File: config.mk
export PLATFORM = asap7
export DESIGN_NAME = seven_seg_scan_decoder
export DESIGN_NICKNAME = d
export VERILOG_FILES = /design/src/rtl/seg7_pkg.sv /design/src/rtl/seg7_pattern_decode.sv /design/src/rtl/seven_seg_scan_decoder.sv
export SDC_FILE = /design/constraint.sdc
export NUM_CORES = 1
export LEC_CHECK = 0
export ABC_AREA = 1
export BUFFER_PORTS_ARGS = -buffer_cell BUFx2_ASAP7_75t_R
export CAP_MARGIN = 40
export CORE_ASPECT_RATIO = 1.2
export CORE_MARGIN = 1
export CORE_UTILIZATION = 40
export CORNER = TC
export DETAILED_ROUTE_END_ITERATION = 8
export HOLD_SLACK_MARGIN = 2.0
export MAX_ROUTING_LAYER = M5
export PLACE_DENSITY = 0.7
export SYNTH_ARGS = -nofsm -noshare
export SYNTH_HDL_FRONTEND = slang
export SYNTH_HIERARCHICAL = 1
export SYNTH_MINIMUM_KEEP_SIZE = 0
export SYNTH_SLANG_ARGS = --single-unit
File: constraint.sdc
# times in ps, capacitances in fF
create_clock -name clk -period 485 [get_ports clk]
set_input_delay 97 -clock clk [delete_from_list [all_inputs] [get_ports clk]]
set_output_delay 97 -clock clk [all_outputs]
set_load 0.5 [all_outputs]
File: src/rtl/seg7_pkg.sv
// Shared definitions for the seven-segment scan decoder.
// Holds the active-low segment codes for digits 0..9, the active-low
// one-hot digit-select codes, the receive FSM state type and the default
// settle time.
package seg7_pkg;

  localparam int SETTLE_DEF = 4;

  // Segment codes, active-low, bit order {dp,g,f,e,d,c,b,a}, dp off.
  localparam logic [7:0] SEG_0 = 8'hC0;
  localparam logic [7:0] SEG_1 = 8'hF9;
  localparam logic [7:0] SEG_2 = 8'hA4;
  localparam logic [7:0] SEG_3 = 8'hB0;
  localparam logic [7:0] SEG_4 = 8'h99;
  localparam logic [7:0] SEG_5 = 8'h92;
  localparam logic [7:0] SEG_6 = 8'h82;
  localparam logic [7:0] SEG_7 = 8'hF8;
  localparam logic [7:0] SEG_8 = 8'h80;
  localparam logic [7:0] SEG_9 = 8'h90;

  // Entry i holds the pattern for digit i.
  localparam logic [9:0][7:0] SEG_CODES = {SEG_9, SEG_8, SEG_7, SEG_6, SEG_5,
                                           SEG_4, SEG_3, SEG_2, SEG_1, SEG_0};

  // Digit-select codes, one-hot active-low; digit 0 is the ones digit.
  localparam logic [3:0] CTRL_D0    = 4'b1110;
  localparam logic [3:0] CTRL_D1    = 4'b1101;
  localparam logic [3:0] CTRL_D2    = 4'b1011;
  localparam logic [3:0] CTRL_D3    = 4'b0111;
  localparam logic [3:0] CTRL_BLANK = 4'b1111;

  typedef enum logic [1:0] {
    ST_SYNC,
    ST_COLLECT,
    ST_EMIT
  } state_e;

endpackage

File: src/rtl/seg7_pattern_decode.sv
// Combinational decode of one active-low segment pattern back to BCD.
// Ports:
//   pattern  in  8  segments, active-low, {dp,g,f,e,d,c,b,a}
//   bcd      out 4  decoded digit, 4'hF when the pattern is not a decimal digit
//   dp       out 1  decimal point lit (pattern bit 7 low)
//   is_digit out 1  bits[6:0] matched one of the ten digit shapes
module seg7_pattern_decode
  import seg7_pkg::*;
(
  input  logic [7:0] pattern,
  output logic [3:0] bcd,
  output logic       dp,
  output logic       is_digit
);

  // The dp segment is excluded from matching so a lit point never turns a
  // valid digit into an error.
  always_comb begin
    bcd      = 4'hF;
    is_digit = 1'b0;
    for (int i = 0; i < 10; i++) begin
      if (pattern[6:0] == SEG_CODES[i][6:0]) begin
        bcd      = 4'(i);
        is_digit = 1'b1;
      end
    end
  end

  assign dp = ~pattern[7];

endmodule

File: src/rtl/seven_seg_scan_decoder.sv
// Receive side of a multiplexed 4-digit seven-segment bus. Registers the
// digit-select/segment pair, waits for each pair to stay stable for SETTLE
// cycles, decodes it and assembles digits 3..0 into a packed-BCD frame.
// Ports:
//   clk          in   1   rising-edge clock
//   rst          in   1   asynchronous active-low reset
//   ctrl         in   4   digit select, one-hot active-low (1110 = ones)
//   segment      in   8   segments, active-low, {dp,g,f,e,d,c,b,a}
//   value        out  16  {thousands,hundreds,tens,ones} of last frame
//   value_valid  out  1   one-cycle pulse when value updates
//   dp           out  4   decimal points of last frame, active-high
//   pattern_err  out  1   sticky: a captured pattern was not a digit
//   sync_loss    out  1   one-cycle pulse on an out-of-order digit
module seven_seg_scan_decoder
  import seg7_pkg::*;
#(
  parameter int SETTLE = SETTLE_DEF
) (
  input  logic        clk,
  input  logic        rst,
  input  logic [3:0]  ctrl,
  input  logic [7:0]  segment,
  output logic [15:0] value,
  output logic        value_valid,
  output logic [3:0]  dp,
  output logic        pattern_err,
  output logic        sync_loss
);

  logic [3:0]      ctrl_q;
  logic [7:0]      seg_q;
  logic [7:0]      cnt_q, cnt_d;
  state_e          state_q, state_d;
  logic [1:0]      exp_q, exp_d;
  logic [3:0][3:0] frame_q, frame_d;
  logic [3:0]      fdp_q, fdp_d;
  logic [15:0]     value_q, value_d;
  logic [3:0]      dp_q, dp_d;
  logic            valid_q, valid_d;
  logic            perr_q, perr_d;
  logic            sloss_q, sloss_d;

  logic            changed, capture, cap_ok;
  logic [3:0]      cap_ctrl;
  logic [7:0]      cap_seg;
  logic [1:0]      idx;
  logic            idx_vld;
  logic [3:0]      dec_bcd;
  logic            dec_dp, dec_is_digit;

  // The counter tracks how long the registered pair has been held; it is
  // computed against the incoming pair so capture lands on the edge where
  // the count reaches SETTLE.
  assign changed = {ctrl, segment} != {ctrl_q, seg_q};

  always_comb begin
    if (changed)              cnt_d = 8'd1;
    else if (cnt_q == 8'hFF)  cnt_d = cnt_q;
    else                      cnt_d = cnt_q + 8'd1;
  end

  // A saturated counter holds its value, so the second term blocks repeat
  // captures when SETTLE is 255.
  assign capture = (cnt_d == 8'(SETTLE)) && (changed || (cnt_d != cnt_q));

  // With SETTLE of 1 the capture coincides with the change itself, so the
  // pair being loaded is the one that settled.
  assign cap_ctrl = (SETTLE == 1) ? ctrl    : ctrl_q;
  assign cap_seg  = (SETTLE == 1) ? segment : seg_q;

  always_comb begin
    idx     = 2'd0;
    idx_vld = 1'b1;
    case (cap_ctrl)
      CTRL_D0: idx = 2'd0;
      CTRL_D1: idx = 2'd1;
      CTRL_D2: idx = 2'd2;
      CTRL_D3: idx = 2'd3;
      default: idx_vld = 1'b0;
    endcase
  end

  assign cap_ok = capture && idx_vld;

  seg7_pattern_decode u_dec (
    .pattern  (cap_seg),
    .bcd      (dec_bcd),
    .dp       (dec_dp),
    .is_digit (dec_is_digit)
  );

  always_comb begin
    state_d = state_q;
    exp_d   = exp_q;
    frame_d = frame_q;
    fdp_d   = fdp_q;
    value_d = value_q;
    dp_d    = dp_q;
    valid_d = 1'b0;
    sloss_d = 1'b0;
    perr_d  = perr_q | (cap_ok & ~dec_is_digit);
    case (state_q)
      ST_SYNC: begin
        if (cap_ok && idx == 2'd3) begin
          frame_d[3] = dec_bcd;
          fdp_d[3]   = dec_dp;
          exp_d      = 2'd2;
          state_d    = ST_COLLECT;
        end
      end
      ST_COLLECT: begin
        if (cap_ok) begin
          if (idx == exp_q) begin
            frame_d[idx] = dec_bcd;
            fdp_d[idx]   = dec_dp;
            if (exp_q == 2'd0) state_d = ST_EMIT;
            else               exp_d   = exp_q - 2'd1;
          end else begin
            // Out of order: a fresh digit 3 restarts the frame in place.
            sloss_d = 1'b1;
            if (idx == 2'd3) begin
              frame_d[3] = dec_bcd;
              fdp_d[3]   = dec_dp;
              exp_d      = 2'd2;
            end else begin
              state_d = ST_SYNC;
            end
          end
        end
      end
      ST_EMIT: begin
        value_d = frame_q;
        dp_d    = fdp_q;
        valid_d = 1'b1;
        state_d = ST_SYNC;
      end
      default: state_d = ST_SYNC;
    endcase
  end

  always_ff @(posedge clk or negedge rst) begin
    if (!rst) begin
      ctrl_q  <= CTRL_BLANK;
      seg_q   <= 8'hFF;
      cnt_q   <= 8'd0;
      state_q <= ST_SYNC;
      exp_q   <= 2'd0;
      frame_q <= '0;
      fdp_q   <= 4'h0;
      value_q <= 16'h0000;
      dp_q    <= 4'h0;
      valid_q <= 1'b0;
      perr_q  <= 1'b0;
      sloss_q <= 1'b0;
    end else begin
      ctrl_q  <= ctrl;
      seg_q   <= segment;
      cnt_q   <= cnt_d;
      state_q <= state_d;
      exp_q   <= exp_d;
      frame_q <= frame_d;
      fdp_q   <= fdp_d;
      value_q <= value_d;
      dp_q    <= dp_d;
      valid_q <= valid_d;
      perr_q  <= perr_d;
      sloss_q <= sloss_d;
    end
  end

  assign value       = value_q;
  assign value_valid = valid_q;
  assign dp          = dp_q;
  assign pattern_err = perr_q;
  assign sync_loss   = sloss_q;

endmodule

==> results of run 1 <==
worst max-delay path: cells and delay by family, from the launching register on:
family / cells / cell delay (ps)
AND/OR/NAND/NOR: 9 / 218
AO/OA/AOI/OAI: 2 / 60
flip-flops: 1 / 78
where the power goes:
part / switching (mW) / internal, mW
Clock: 0.0614 / 0.0520
Combinational: 0.0218 / 0.0109
Sequential: 0.00171 / 0.107
Total: 0.0850 / 0.170
logic make-up (layout without fill, tap and decap cells):
group	after synthesis	after routing	share of synthesized area [%]
AND/OR/NAND/NOR	168	168	31.11
buffers and inverters	96	142	8.065
AO/OA/AOI/OAI	70	70	12.56
flip-flops	67	67	43.50
XOR/XNOR	17	17	4.694
other	1	67	0.07491
cell usage in the layout, fill, tap and decap left out, types with 10 or more instances in the layout:
cell / Yosys / final
INVx1: 81 / 81
DFFASRHQNx1: 67 / 67
TIEHIx1: 1 / 67
NOR2x1: 63 / 63
NAND2x1: 45 / 45
BUFx2: 4 / 36
AO21x1: 31 / 31
OAI21x1: 25 / 25
XOR2x2: 12 / 12
NOR3x1: 12 / 12
NAND3x1: 10 / 10
path summary, 6_finish.rpt:
path,startpoint,end,cells after the start
setup reg to reg,cnt_q[2]$_DFF_PN0_,exp_q[1]$_DFFE_PN0P_,11
min in group asynchronous,rst,value[15]$_DFFE_PN0P_,1
hold / removal,ctrl[0],cap_ctrl[0]$_DFF_PN1_,1
max in group asynchronous,rst,value[7]$_DFFE_PN0P_,2
hold reg to reg,pattern_err$_DFF_PN0_,pattern_err$_DFF_PN0_,1
setup / recovery,cnt_q[2]$_DFF_PN0_,exp_q[1]$_DFFE_PN0P_,11
metal layers:
layer,up-vias,GRT usage [%],share of wire [%]
M1,1415,-,-
M2,1853,12.48,38
M3,102,12.42,52
M4,20,1.652,6.6
M5,0,2.181,2.9
M6,0,-,0
M7,-,-,0
state kept, by name (all words and copies together) (netlist names), 4 cells and up:
register	cells
frame_q	16
value	16
cap_seg	8
cnt_q	8
cap_ctrl	4
dp	4
fdp_q	4
cell type report:
| type | count | area, um2 |
|---|---|---|
| fillers | 743 | 74.24 |
| multi-input cells | 255 | 28.24 |
| flip-flops and latches | 67 | 25.40 |
| inverters | 88 | 3.951 |
| tie cells | 67 | 2.931 |
| repair buffers | 38 | 2.799 |
| well taps | 96 | 2.799 |
| clock buffers | 11 | 1.268 |
| clock inverters | 5 | 0.4374 |
==> results.txt, run 1 <==
- The run finished with clean final reports.
* Mapped Cells: 419
- Cell Pwr Density: 3754 nW/um2
- In this run the static leakage power is 48.84 nW.
- Entering global routing, the biggest net connects 51 pins.
- Kind of path behind the tightest hold check: in -> reg
- For this design, the sink count on the clock tree is 67.
- Number of CTS-inserted buffers: 9
- Among all flip-flop cells after synthesis, the most frequent one is DFFASRHQNx1.
- Slowest stage delay, CP: 78 ps
- In this run, distinct cell masters in the synthesized netlist total 32.
* Final setup fails: 0
* Setup crit start kind: flip-flop
* Die area: 198.5 um2
- Slack of the critical path: 107.3 ps
- Area leader, netlist: DFFASRHQNx1
- At the placement stage, the worst setup path has a slack of 86.85 ps.
- The initialized floorplan defines 48 standard-cell rows.
- After clock tree synthesis, the clock-pin slew on the worst setup and hold paths is 23 ps.
* Fin crit share: 77.87%
* Vertical die dimension: 15.24 um
- Total detailed-routing wirelength: 870 um
- Class of the most critical setup path: reg -> reg
- The routed layout has 3,390 vias.
- After the first detailed-routing iteration, the DRC count stood at 71.
- The slowest stage of the critical path belongs to the cell DFFASRHQNx1.
- RSZ-0062 raised after global routing: no
- Post-cts sizing count: 0
- Number of buffers inserted to repair setup after CTS: 0
- Once placement finished, the instance area stood at 66.12 um2.
- M3 wire len: 456 um
- Cell area after synthesis: 58.39 um2
- Dividing the detail-routed wire length by the instance count gives 1.388 um.
- The final hold violation count was 0.
* Number of top-level pins: 37
- DRC violations left: 0
- Across all hold checks on the routed design, the worst slack comes to 35.48 ps.
* Total chip power: 0.2546 mW
- Post-synthesis async set-or-reset flop share: 100.0%
* Worst reg-to-reg setup slack: 107 ps
- Post-synthesis to final-layout area growth: 16.15%
- The first global-routing pass estimated 1500 um of wire.
- Among all cell types in the netlist, the one instantiated most often is INVx1.
- A synthesized cell averages 0.1394 um2.
- Once layout is complete, the cells apart from fillers number 627.
- DRT antenna net count: 0
- The routed design uses 57 um of M4 wire.
- Clock latency on the worst-skew pair, taken at its later pin, is 62 ps.
* Final setup skew: 4.140 ps
- Of the cells placed in the final design, the portion with a size suffix greater than 1 is 20.90%.
- After clock tree synthesis, the flow added hold-fix buffers numbering 0.
* GR Overflow Total: 0
- Max-slew headroom at the worst pin: 21.09%
- Detailed placement HPWL: 711.5 um
- Counting I/O delays and the setup requirement, the final critical path takes 377.7 ps.
- Post-placement cell count: 611
- Final-layout setup total negative slack: 0 ps
- In this run the clock root is driven by a BUFx4.
- Maximum operating frequency: 2648 MHz
* Most used cell, CP: NOR2x1
- Part of the Yosys area used for sequential elements: 43.50%
- Fin util: 47.74%
* Initial Util: 41.10%
* Flops & latches, synth: 67
- By area the synthesized netlist is led by DFFASRHQNx1, NOR2x1, NAND2x1, INVx1, OAI21x1.
* List of cells traversed by the critical path: NOR2x1 -> NAND2x2 -> NOR3x1 -> NOR2x1 -> NAND3x1 -> NOR2x1 -> AOI21x1 -> NOR2x2 -> NAND2x2 -> NOR2x1 -> OAI21x1
- Critical path peak fanout: 7
- The count of buffers added on input and output ports is 36.
- M2 wire length: 330 um
- The worst setup path is captured at a flip-flop.
- In the synthesized netlist, the cells that appear most often are INVx1, DFFASRHQNx1, NOR2x1.
- The number of global-route vias before repair is 3,377.
- After the last flow step, the layout net total stands at 540.
- TritonCTS built the clock tree.
* Via density: 5.407
* Routability Congestion: 0.5942
- Slew of the pin with the lowest slew margin: 252.5 ps
* Worst-case vdd ir drop: 2.027 mV
- Area share of the largest cell type after synthesis: 43.50%
* Die Wd: 13.03 um
- Deepest clock path buffer count: 2
- Core area: 142.1 um2
* # diodes: 0
- For the worst setup path, the data arrival time is 421 ps.
* Global router's overall resource usage: 7.677%
- Drt pass-1 iters: 4
- For this run, the number of Yosys warnings is 33.
* Final standard cell area without fillers: 67.83 um2
- Data required time of the worst path: 528 ps
- Final max-slew violation count: 0
* H-tree depth: 3
- Max-cap violations in this run came to 0.
(Power assumes the default switching activity.)
==> run 2: changes to the inputs <==
--- a/config.mk
+++ b/config.mk
@@ -15,7 +15,7 @@
 export DETAILED_ROUTE_END_ITERATION = 8
 export HOLD_SLACK_MARGIN = 2.0
 export MAX_ROUTING_LAYER = M5
-export PLACE_DENSITY = 0.7
+export PLACE_DENSITY = 0.72
 export SYNTH_ARGS = -nofsm -noshare
 export SYNTH_HDL_FRONTEND = slang
 export SYNTH_HIERARCHICAL = 1
==> constraint.sdc (replaced) <==
# times in ps, capacitances in fF
create_clock -name clk -period 330 [get_ports clk]
set_input_delay 66 -clock clk [delete_from_list [all_inputs] [get_ports clk]]
set_output_delay 66 -clock clk [all_outputs]
set_load 0.5 [all_outputs]
==> results.txt, run 2 (same netlist as run 1, synthesis figures left out) <==
* Fin crit share: 100.7% (+23 points)
- Worst Hold Path EP: cap_ctrl[1]$_DFF_PN1_
* Die Wd: 13.03 um (unchanged)
* Leading cell types in the layout, fill and taps excluded: INVx1, DFFASRHQNx1, TIEHIx1
* Slew of the pin with the lowest slew margin: 167.7 ps (-84.84 ps)
- Fin cells: 674 (+7.5%)
- Core area: 142.1 um2 (unchanged)
* # diodes: 0 (unchanged)
- Slack of the critical path: -2.333 ps (-109.7 ps)
* Most used cell, CP: NAND2x1
* Data required time of the worst path: 375 ps (-153 ps)
* Via density: 5.319 (-1.6%)
* Wirelength per Cell: 1.362 um (-1.8%)
* Routability Congestion: 0.6241 (+5.0%)
* TritonCTS clock tree: built
- The final instance area is 72.56 um2 (+7.0%).
- The signal on the critical path passes through INVx1 -> NOR2x1 -> NAND2x1 -> NAND2x1 -> XOR2x2 -> NOR2x1 -> NAND2x2 -> NOR2x2 -> AND2x4 -> INVx5 -> NAND3x1 -> NAND2x1.
- Clock share of power: 44.1% (-0.5 points)
* Endpoints failing hold: 0 (unchanged)
* Worst-case vdd ir drop: 3.182 mV (+57%)
* Final max-slew violation count: 0 (unchanged)
* Minimum clock period after layout: 332.3 ps (-45.34 ps)
- The total setup violations reported at the end of the flow is 7 (+7).
- The violation count after the first detailed-route iteration was 84 (+18%).
* Number of cells on the worst hold path: 1 (unchanged)
* Switching Fraction: 34.67% (+1.3 points)
- Global-route wire length before repair: 1580 um (+5.3%)
* Worst setup EP type: flip-flop
* Worst reg-to-reg setup slack: -2 ps (-110 ps)
- DRT antenna net count: 0 (unchanged)
- Maximum operating frequency: 3009 MHz (+14%)
* Via Count: 3,585 (+5.8%)
* Number of fill cells: 728 (-2.0%)
- The total power came to 0.3804 mW (+49%).
* Die area: 198.5 um2 (unchanged)
* Slowest stage delay, CP: 77 ps (about the same)
- The worst register-to-register path ends at frame_q[15]$_DFFE_PN0P_.
- The residual DRC count came to 0 (unchanged).
- The number of global-route vias before repair was 3,639 (+7.8%).
- Clk root buf: BUFx4
- Setup crit start kind: flip-flop
- The slowest stage of the critical path belongs to the cell DFFASRHQNx1.
- Detailed placement HPWL: 756 um (+6.3%)
- Switching power summed over all nets: 0.1319 mW (+55%)
- Class of the most critical setup path: reg -> reg
* Count of maximum capacitance violations: 0 (unchanged)
- Total detailed-routing wirelength: 918 um (+5.5%)
- Leakage power: 57.67 nW (+18%)
- The depth of the worst register-to-register path was 12 (+1).
- Share of power burned in combinational logic: 14.1% (+1.2 points)
- The detailed-router iteration count before antenna repair is 2 (-2).
- Vertical die dimension: 15.24 um (unchanged)
- Initial Util: 41.10% (unchanged)
* Register clock-pin slew on the reported worst setup and hold paths: 25 ps (+2 ps)
* Post-synthesis to final-layout area growth: 24.27%
- The net total in the final layout was 587 (+8.7%).
* Violated checks: negative setup slack
* Cell Pwr Density: 5243 nW/um2 (+40%)
- The clock latency of the later-clocked register in the worst-skew pair came to 63 ps (about the same).
- H-tree depth: 3 (unchanged)
- RSZ-0062 raised after global routing: yes
* Post-placement cell count: 643 (+5.2%)
- The overall fraction of global-route tracks in use came to 8.026% (+0.35 points).
- The internal power of the cells came to 0.2485 mW (+47%).
- Kind of path behind the tightest hold check: in -> reg
- The total global routing overflow is 0 (unchanged).
- Data arrival at the endpoint of the critical path: 377 ps (-44 ps)
- Number of port buffers: 36 (unchanged)
- Source of the worst hold timing path: ctrl[1]
* Leading cell type in the layout, fill and taps excluded: INVx1
- The largest net degree at the start of global routing is 48 (-5.9%).
- # clock sinks: 67 (unchanged)
* Max-slew headroom at the worst pin: 47.60% (+27 points)
* Number of top-level pins: 37 (unchanged)
- The worst clock skew on the final layout was 4.702 ps (+0.5626 ps).
- Number of CTS-inserted buffers: 9 (unchanged)
* Placed Instance Area: 69.28 um2 (+4.8%)
* Share of total power in sequential cells: 41.8% (-0.8 points)
- The proportion of layout cells with a drive suffix above 1 was 28.03% (+7.1 points).
- The number of standard-cell rows in the floorplan is 48 (unchanged).
- Deepest clock path buffer count: 2 (unchanged)
- Reg2Reg Launch Point: cap_ctrl[3]$_DFF_PN1_
- Critical path peak fanout: 8 (+1)
- The run finished, with violations left.
## run 2: per-stage QoR
step | util [%] | TNS [ps] | setup slack, ps | hold WS [ps]
3_5_place_dp | 48.77 | -201.6 | -18.95 | 56.41
2_1_floorplan | - | -225.3 | -24.38 | 39.33
3_3_place_gp | 48.77 | -57.03 | -8.327 | 55.77
5_1_grt | 51.08 | -251.1 | -17.68 | 2.213
6_report | 51.08 | -6.589 | -2.333 | 5.411
4_1_cts | 50.66 | -5.761 | -2.051 | 2.048
## run 2: power groups by stage
stage / clock, mW / sequential, mW / combinational [mW]
2_1_floorplan: 0 / 0.164 / 0.0375
3_3_place_gp: 0 / 0.164 / 0.0505
3_5_place_dp: 0 / 0.164 / 0.0511
4_1_cts: 0.171 / 0.159 / 0.0522
5_1_grt: 0.178 / 0.159 / 0.0567
6_report: 0.168 / 0.159 / 0.0536
## run 2: worst max-delay path by stage
stage                                      from                      end  slack (ps)  cells past startpoint
after CTS                 cap_ctrl[3]$_DFF_PN1_     exp_q[1]$_DFFE_PN0P_          -2                     12
after global placement       cnt_q[4]$_DFF_PN0_  frame_q[13]$_DFFE_PN0P_          -8                     11
after floorplan           cap_ctrl[3]$_DFF_PN1_   frame_q[0]$_DFFE_PN0P_         -24                     12
after detailed placement     cnt_q[4]$_DFF_PN0_  frame_q[15]$_DFFE_PN0P_         -19                     11
after global routing      cap_ctrl[3]$_DFF_PN1_  frame_q[15]$_DFFE_PN0P_         -18                     12
final                     cap_ctrl[3]$_DFF_PN1_  frame_q[15]$_DFFE_PN0P_          -2                     12
## run 2: worst max-delay path, delay by kind of cell (launching register included)
| kind | cells | cell delay (ps) |
|---|---|---|
| and+or+nand+nor | 9 | 164 |
| buffers and inverters | 2 | 33 |
| xor gates and xnor gates | 1 | 37 |
| DFF | 1 | 77 |
## run 2: cell type report
cell class | instances | area, um2 | share of cell area (%)
Clock buffer | 10 | 1.123 | 1.547
Clock inverter | 6 | 0.7727 | 1.065
Inverter | 88 | 4.010 | 5.525
Multi-Input combinational cell | 255 | 28.49 | 39.26
Sequential cell | 67 | 25.40 | 35.00
Tap cell | 96 | 2.799 | 3.858
Tie cell | 67 | 2.931 | 4.039
Timing Repair Buffer | 85 | 7.042 | 9.705
## run 2: timing repair
| action | in CTS | in global routing |
|---|---|---|
| hold endpoints to repair | 4 | 7 |
| gates resized for setup | 9 | 0 |
| endpoints found under the setup margin | 18 | 20 |
| setup buffers | 3 | 1 |
| pin swaps | 9 | 7 |
| hold buffers | 4 | 7 |
## run 2: layer usage
metal	wire length (um)	track usage [%]	vias to the layer above
M7	0	-	-
M4	56	1.652	24
M6	0	-	0
M3	497	13.48	108
M5	28	2.140	0
M2	335	12.63	1944
M1	-	-	1509
==> run 3: changes to the inputs <==
--- a/config.mk
+++ b/config.mk
@@ -14,7 +14,6 @@
 export CORNER = TC
 export DETAILED_ROUTE_END_ITERATION = 8
 export HOLD_SLACK_MARGIN = 2.0
-export MAX_ROUTING_LAYER = M5
 export PLACE_DENSITY = 0.72
 export SYNTH_ARGS = -nofsm -noshare
 export SYNTH_HDL_FRONTEND = slang
==> results.txt, run 3 (same netlist as run 1, synthesis figures left out) <==
- The cell count after placement came to 643 (unchanged).
* Fin cells: 676 (+0.30%)
- The worst setup path is captured at a flip-flop.
- Routability Congestion: 0.5675 (-9.1%)
* Violated checks: negative setup slack
- Setup repair after global routing could not meet its margin everywhere.
* Final max-slew violation count: 0 (unchanged)
- The worst setup slack for register-to-register paths was -3 ps (about the same).
- Leaving out fill and tap cells, the most frequent cells in the layout are INVx1, DFFASRHQNx1, TIEHIx1.
- Leakage power: 58.49 nW (+1.4%)
- The post-layout worst setup margin was -3.123 ps (-0.7900 ps).
- Final setup fails: 4 (-3)
- Global router's overall resource usage: 6.109% (-1.9 points)
- Vertical die dimension: 15.24 um (unchanged)
- The number of nets with antenna violations after detailed routing came to 0 (unchanged).
* Nets@finish: 589 (+0.34%)
- The post-placement setup slack is -19.94 ps (-0.9899 ps).
- Maximum operating frequency: 3002 MHz (-0.24%)
- Endpoints failing hold: 0 (unchanged)
- Max-slew headroom at the worst pin: 47.17% (-0.44 points)
- Number of cells on the worst hold path: 1 (unchanged)
* Cell with the largest stage delay on the worst path: DFFASRHQNx1
- The number of buffers on the longest clock path came to 2 (unchanged).
- In this run the most critical hold path is launched from ctrl[1].
* Critical path peak fanout: 7 (-1)
- M3 wire len: 505 um (+1.6%)
- The power per unit of standard cell area came to 5595 nW/um2 (+6.7%).
- The width of the die is 13.03 um (unchanged).
- The worst path buffer plus inverter count was 1 (-1).
* Depth of the worst register-to-register path: 11 (-1)
* M4 layer wire length in the routed design: 58 um (+3.6%)
- Slew of the pin with the lowest slew margin: 169.1 ps (+1.394 ps)
- The critical path data arrival time is 377 ps (about the same).
* M3 usage in global routing: 13.66% (+0.18 points)
* Worst-case vdd ir drop: 2.799 mV (-12%)
* M2 wire length: 335 um (unchanged)
- Fin crit share: 100.9% (+0.24 points)
* Post-synthesis to final-layout area growth: 24.79%
* Register clock-pin slew on the reported worst setup and hold paths: 23 ps (-2 ps)
* List of cells traversed by the critical path: NOR2x2 -> NAND2x2 -> NOR2x2 -> BUFx3 -> AOI21x1 -> NAND3x1 -> OAI21x1 -> NAND2x1 -> NOR2x2 -> NAND3x1 -> NAND2x1
- The clock latency of the later-clocked register in the worst-skew pair is 63 ps (about the same).
- Number of global-route vias before repair: 3,574 (-1.8%)
- The final period demand of the worst path came to 333.1 ps (+0.7900 ps).
* Clk root buf: BUFx4
* Status: finished, violations left
* Number of top-level pins: 37 (unchanged)
- Peak-usage layer in the global routing report: M3
* Setup crit start kind: flip-flop
- The count of maximum capacitance violations came to 0 (unchanged).
- TritonCTS built the clock tree.
- Core area: 142.1 um2 (unchanged)
* Worst Hold Path EP: cap_ctrl[1]$_DFF_PN1_
- GR Overflow Total: 0 (unchanged)
- H-tree depth: 3 (unchanged)
* Number of CTS-inserted buffers: 9 (unchanged)
* Fin util: 51.29% (+0.22 points)
- The total detailed-routing wirelength was 925 um (+0.76%).
- Kind of path behind the tightest hold check: in -> reg
* # diodes: 0 (unchanged)
* Reg2Reg Launch Point: cnt_q[1]$_DFF_PN0_
* Count of routing violations after the opening detailed-route iteration: 95 (+13%)
* Wirelength per Cell: 1.368 um (+0.46%)
- The endpoint identified for the worst register-to-register timing path is frame_q[12]$_DFFE_PN0P_.
- Leading cell type in the layout, fill and taps excluded: INVx1
- Pin count of the biggest net entering global routing: 48 (unchanged)
- Fraction of M4 tracks used by global routing: 1.652% (unchanged)
- The proportion of layout cells with a drive suffix above 1 was 28.62% (+0.59 points).
- Data required time of the worst path: 374 ps (about the same)
- Drt pass-1 iters: 2 (unchanged)
- The initial core utilization is 41.10% (unchanged).
* Total chip power: 0.4077 mW (+7.2%)
- # clock sinks: 67 (unchanged)
- Class of the most critical setup path: reg -> reg
- Number of port buffers: 36 (unchanged)
* M2 Usage GRT: 12.15% (-0.49 points)
* Via Count: 3,566 (-0.53%)
* Core Rows: 48 (unchanged)
- The largest incremental delay on the critical path was 69 ps (-7 ps).
- The total die area is 198.5 um2 (unchanged).
- Via density: 5.275 (-0.82%)
* Detailed placement HPWL: 743.9 um (-1.6%)
* Final setup skew: 4.858 ps (+0.1553 ps)
- Global-route wire length before repair: 1554 um (-1.6%)
- The residual DRC count is 0 (unchanged).
- By instance count, the cell type seen most on the critical path is NOR2x2.
- In this design, the largest share of critical-path delay is due to simple AND/OR/NAND/NOR gates.
==> run 3: worst reg2reg max path, stage by stage (launching register included) <==
cell and delay [ps]:
DFFASRHQNx1 69, NOR2x2 22, NAND2x2 30, NOR2x2 21
BUFx3 22, AOI21x1 21, NAND3x1 23, OAI21x1 22
NAND2x1 17, NOR2x2 30, NAND3x1 20, NAND2x1 17
==> run 3: layer usage <==
metal	vias to the layer above	share of wire [%]
M4	27	6.3
M7	-	0
M5	0	2.7
M1	1513	-
M2	1914	36
M3	112	55
M6	0	0
==> run 3: worst max path at each step <==
stage	from	to	slack, ps	cells past startpoint
after floorplan	cap_ctrl[3]$_DFF_PN1_	frame_q[0]$_DFFE_PN0P_	-24	12
after CTS	cap_ctrl[3]$_DFF_PN1_	frame_q[12]$_DFFE_PN0P_	-4	12
final	cnt_q[1]$_DFF_PN0_	frame_q[12]$_DFFE_PN0P_	-3	11
after detailed placement	cnt_q[4]$_DFF_PN0_	frame_q[12]$_DFFE_PN0P_	-20	11
after global routing	cap_ctrl[2]$_DFF_PN1_	exp_q[1]$_DFFE_PN0P_	-18	12
after global placement	cnt_q[4]$_DFF_PN0_	frame_q[13]$_DFFE_PN0P_	-8	11
==> run 3: metrics by stage <==
step	cell area, um2	TNS, ps	hold WS [ps]
2_1_floorplan	61.47	-225.3	39.33
3_3_place_gp	69.28	-56.32	55.78
3_5_place_dp	69.28	-189.1	56.16
4_1_cts	72.13	-8.726	2.038
5_1_grt	72.87	-225.9	2.019
6_report	72.87	-4.356	5.195
==> run 3: cell type report <==
cell class / instances / area, um2
clock buffers: 13 / 1.735
inverters: 88 / 4.010
fillers: 722 / 69.20
multi-input cells: 255 / 28.56
flip-flops and latches: 67 / 25.40
tie cells: 67 / 2.931
clock inverters: 3 / 0.2916
well taps: 96 / 2.799
repair buffers: 87 / 7.144
==> run 3: power breakdown <==
part           total [mW]  internal, mW  switching, mW
clock               0.195         0.105         0.0906
sequential          0.159         0.157        0.00232
combinational      0.0535        0.0201         0.0333
==> run 3: what timing repair did <==
item / in CTS / in global routing
setup endpoints to repair: 21 / 24
hold endpoints to repair: 4 / 7
setup buffers: 4 / 1
pin swaps: 4 / 6
hold buffers: 4 / 7
gates cloned: 0 / 1
gates resized for setup: 7 / 2
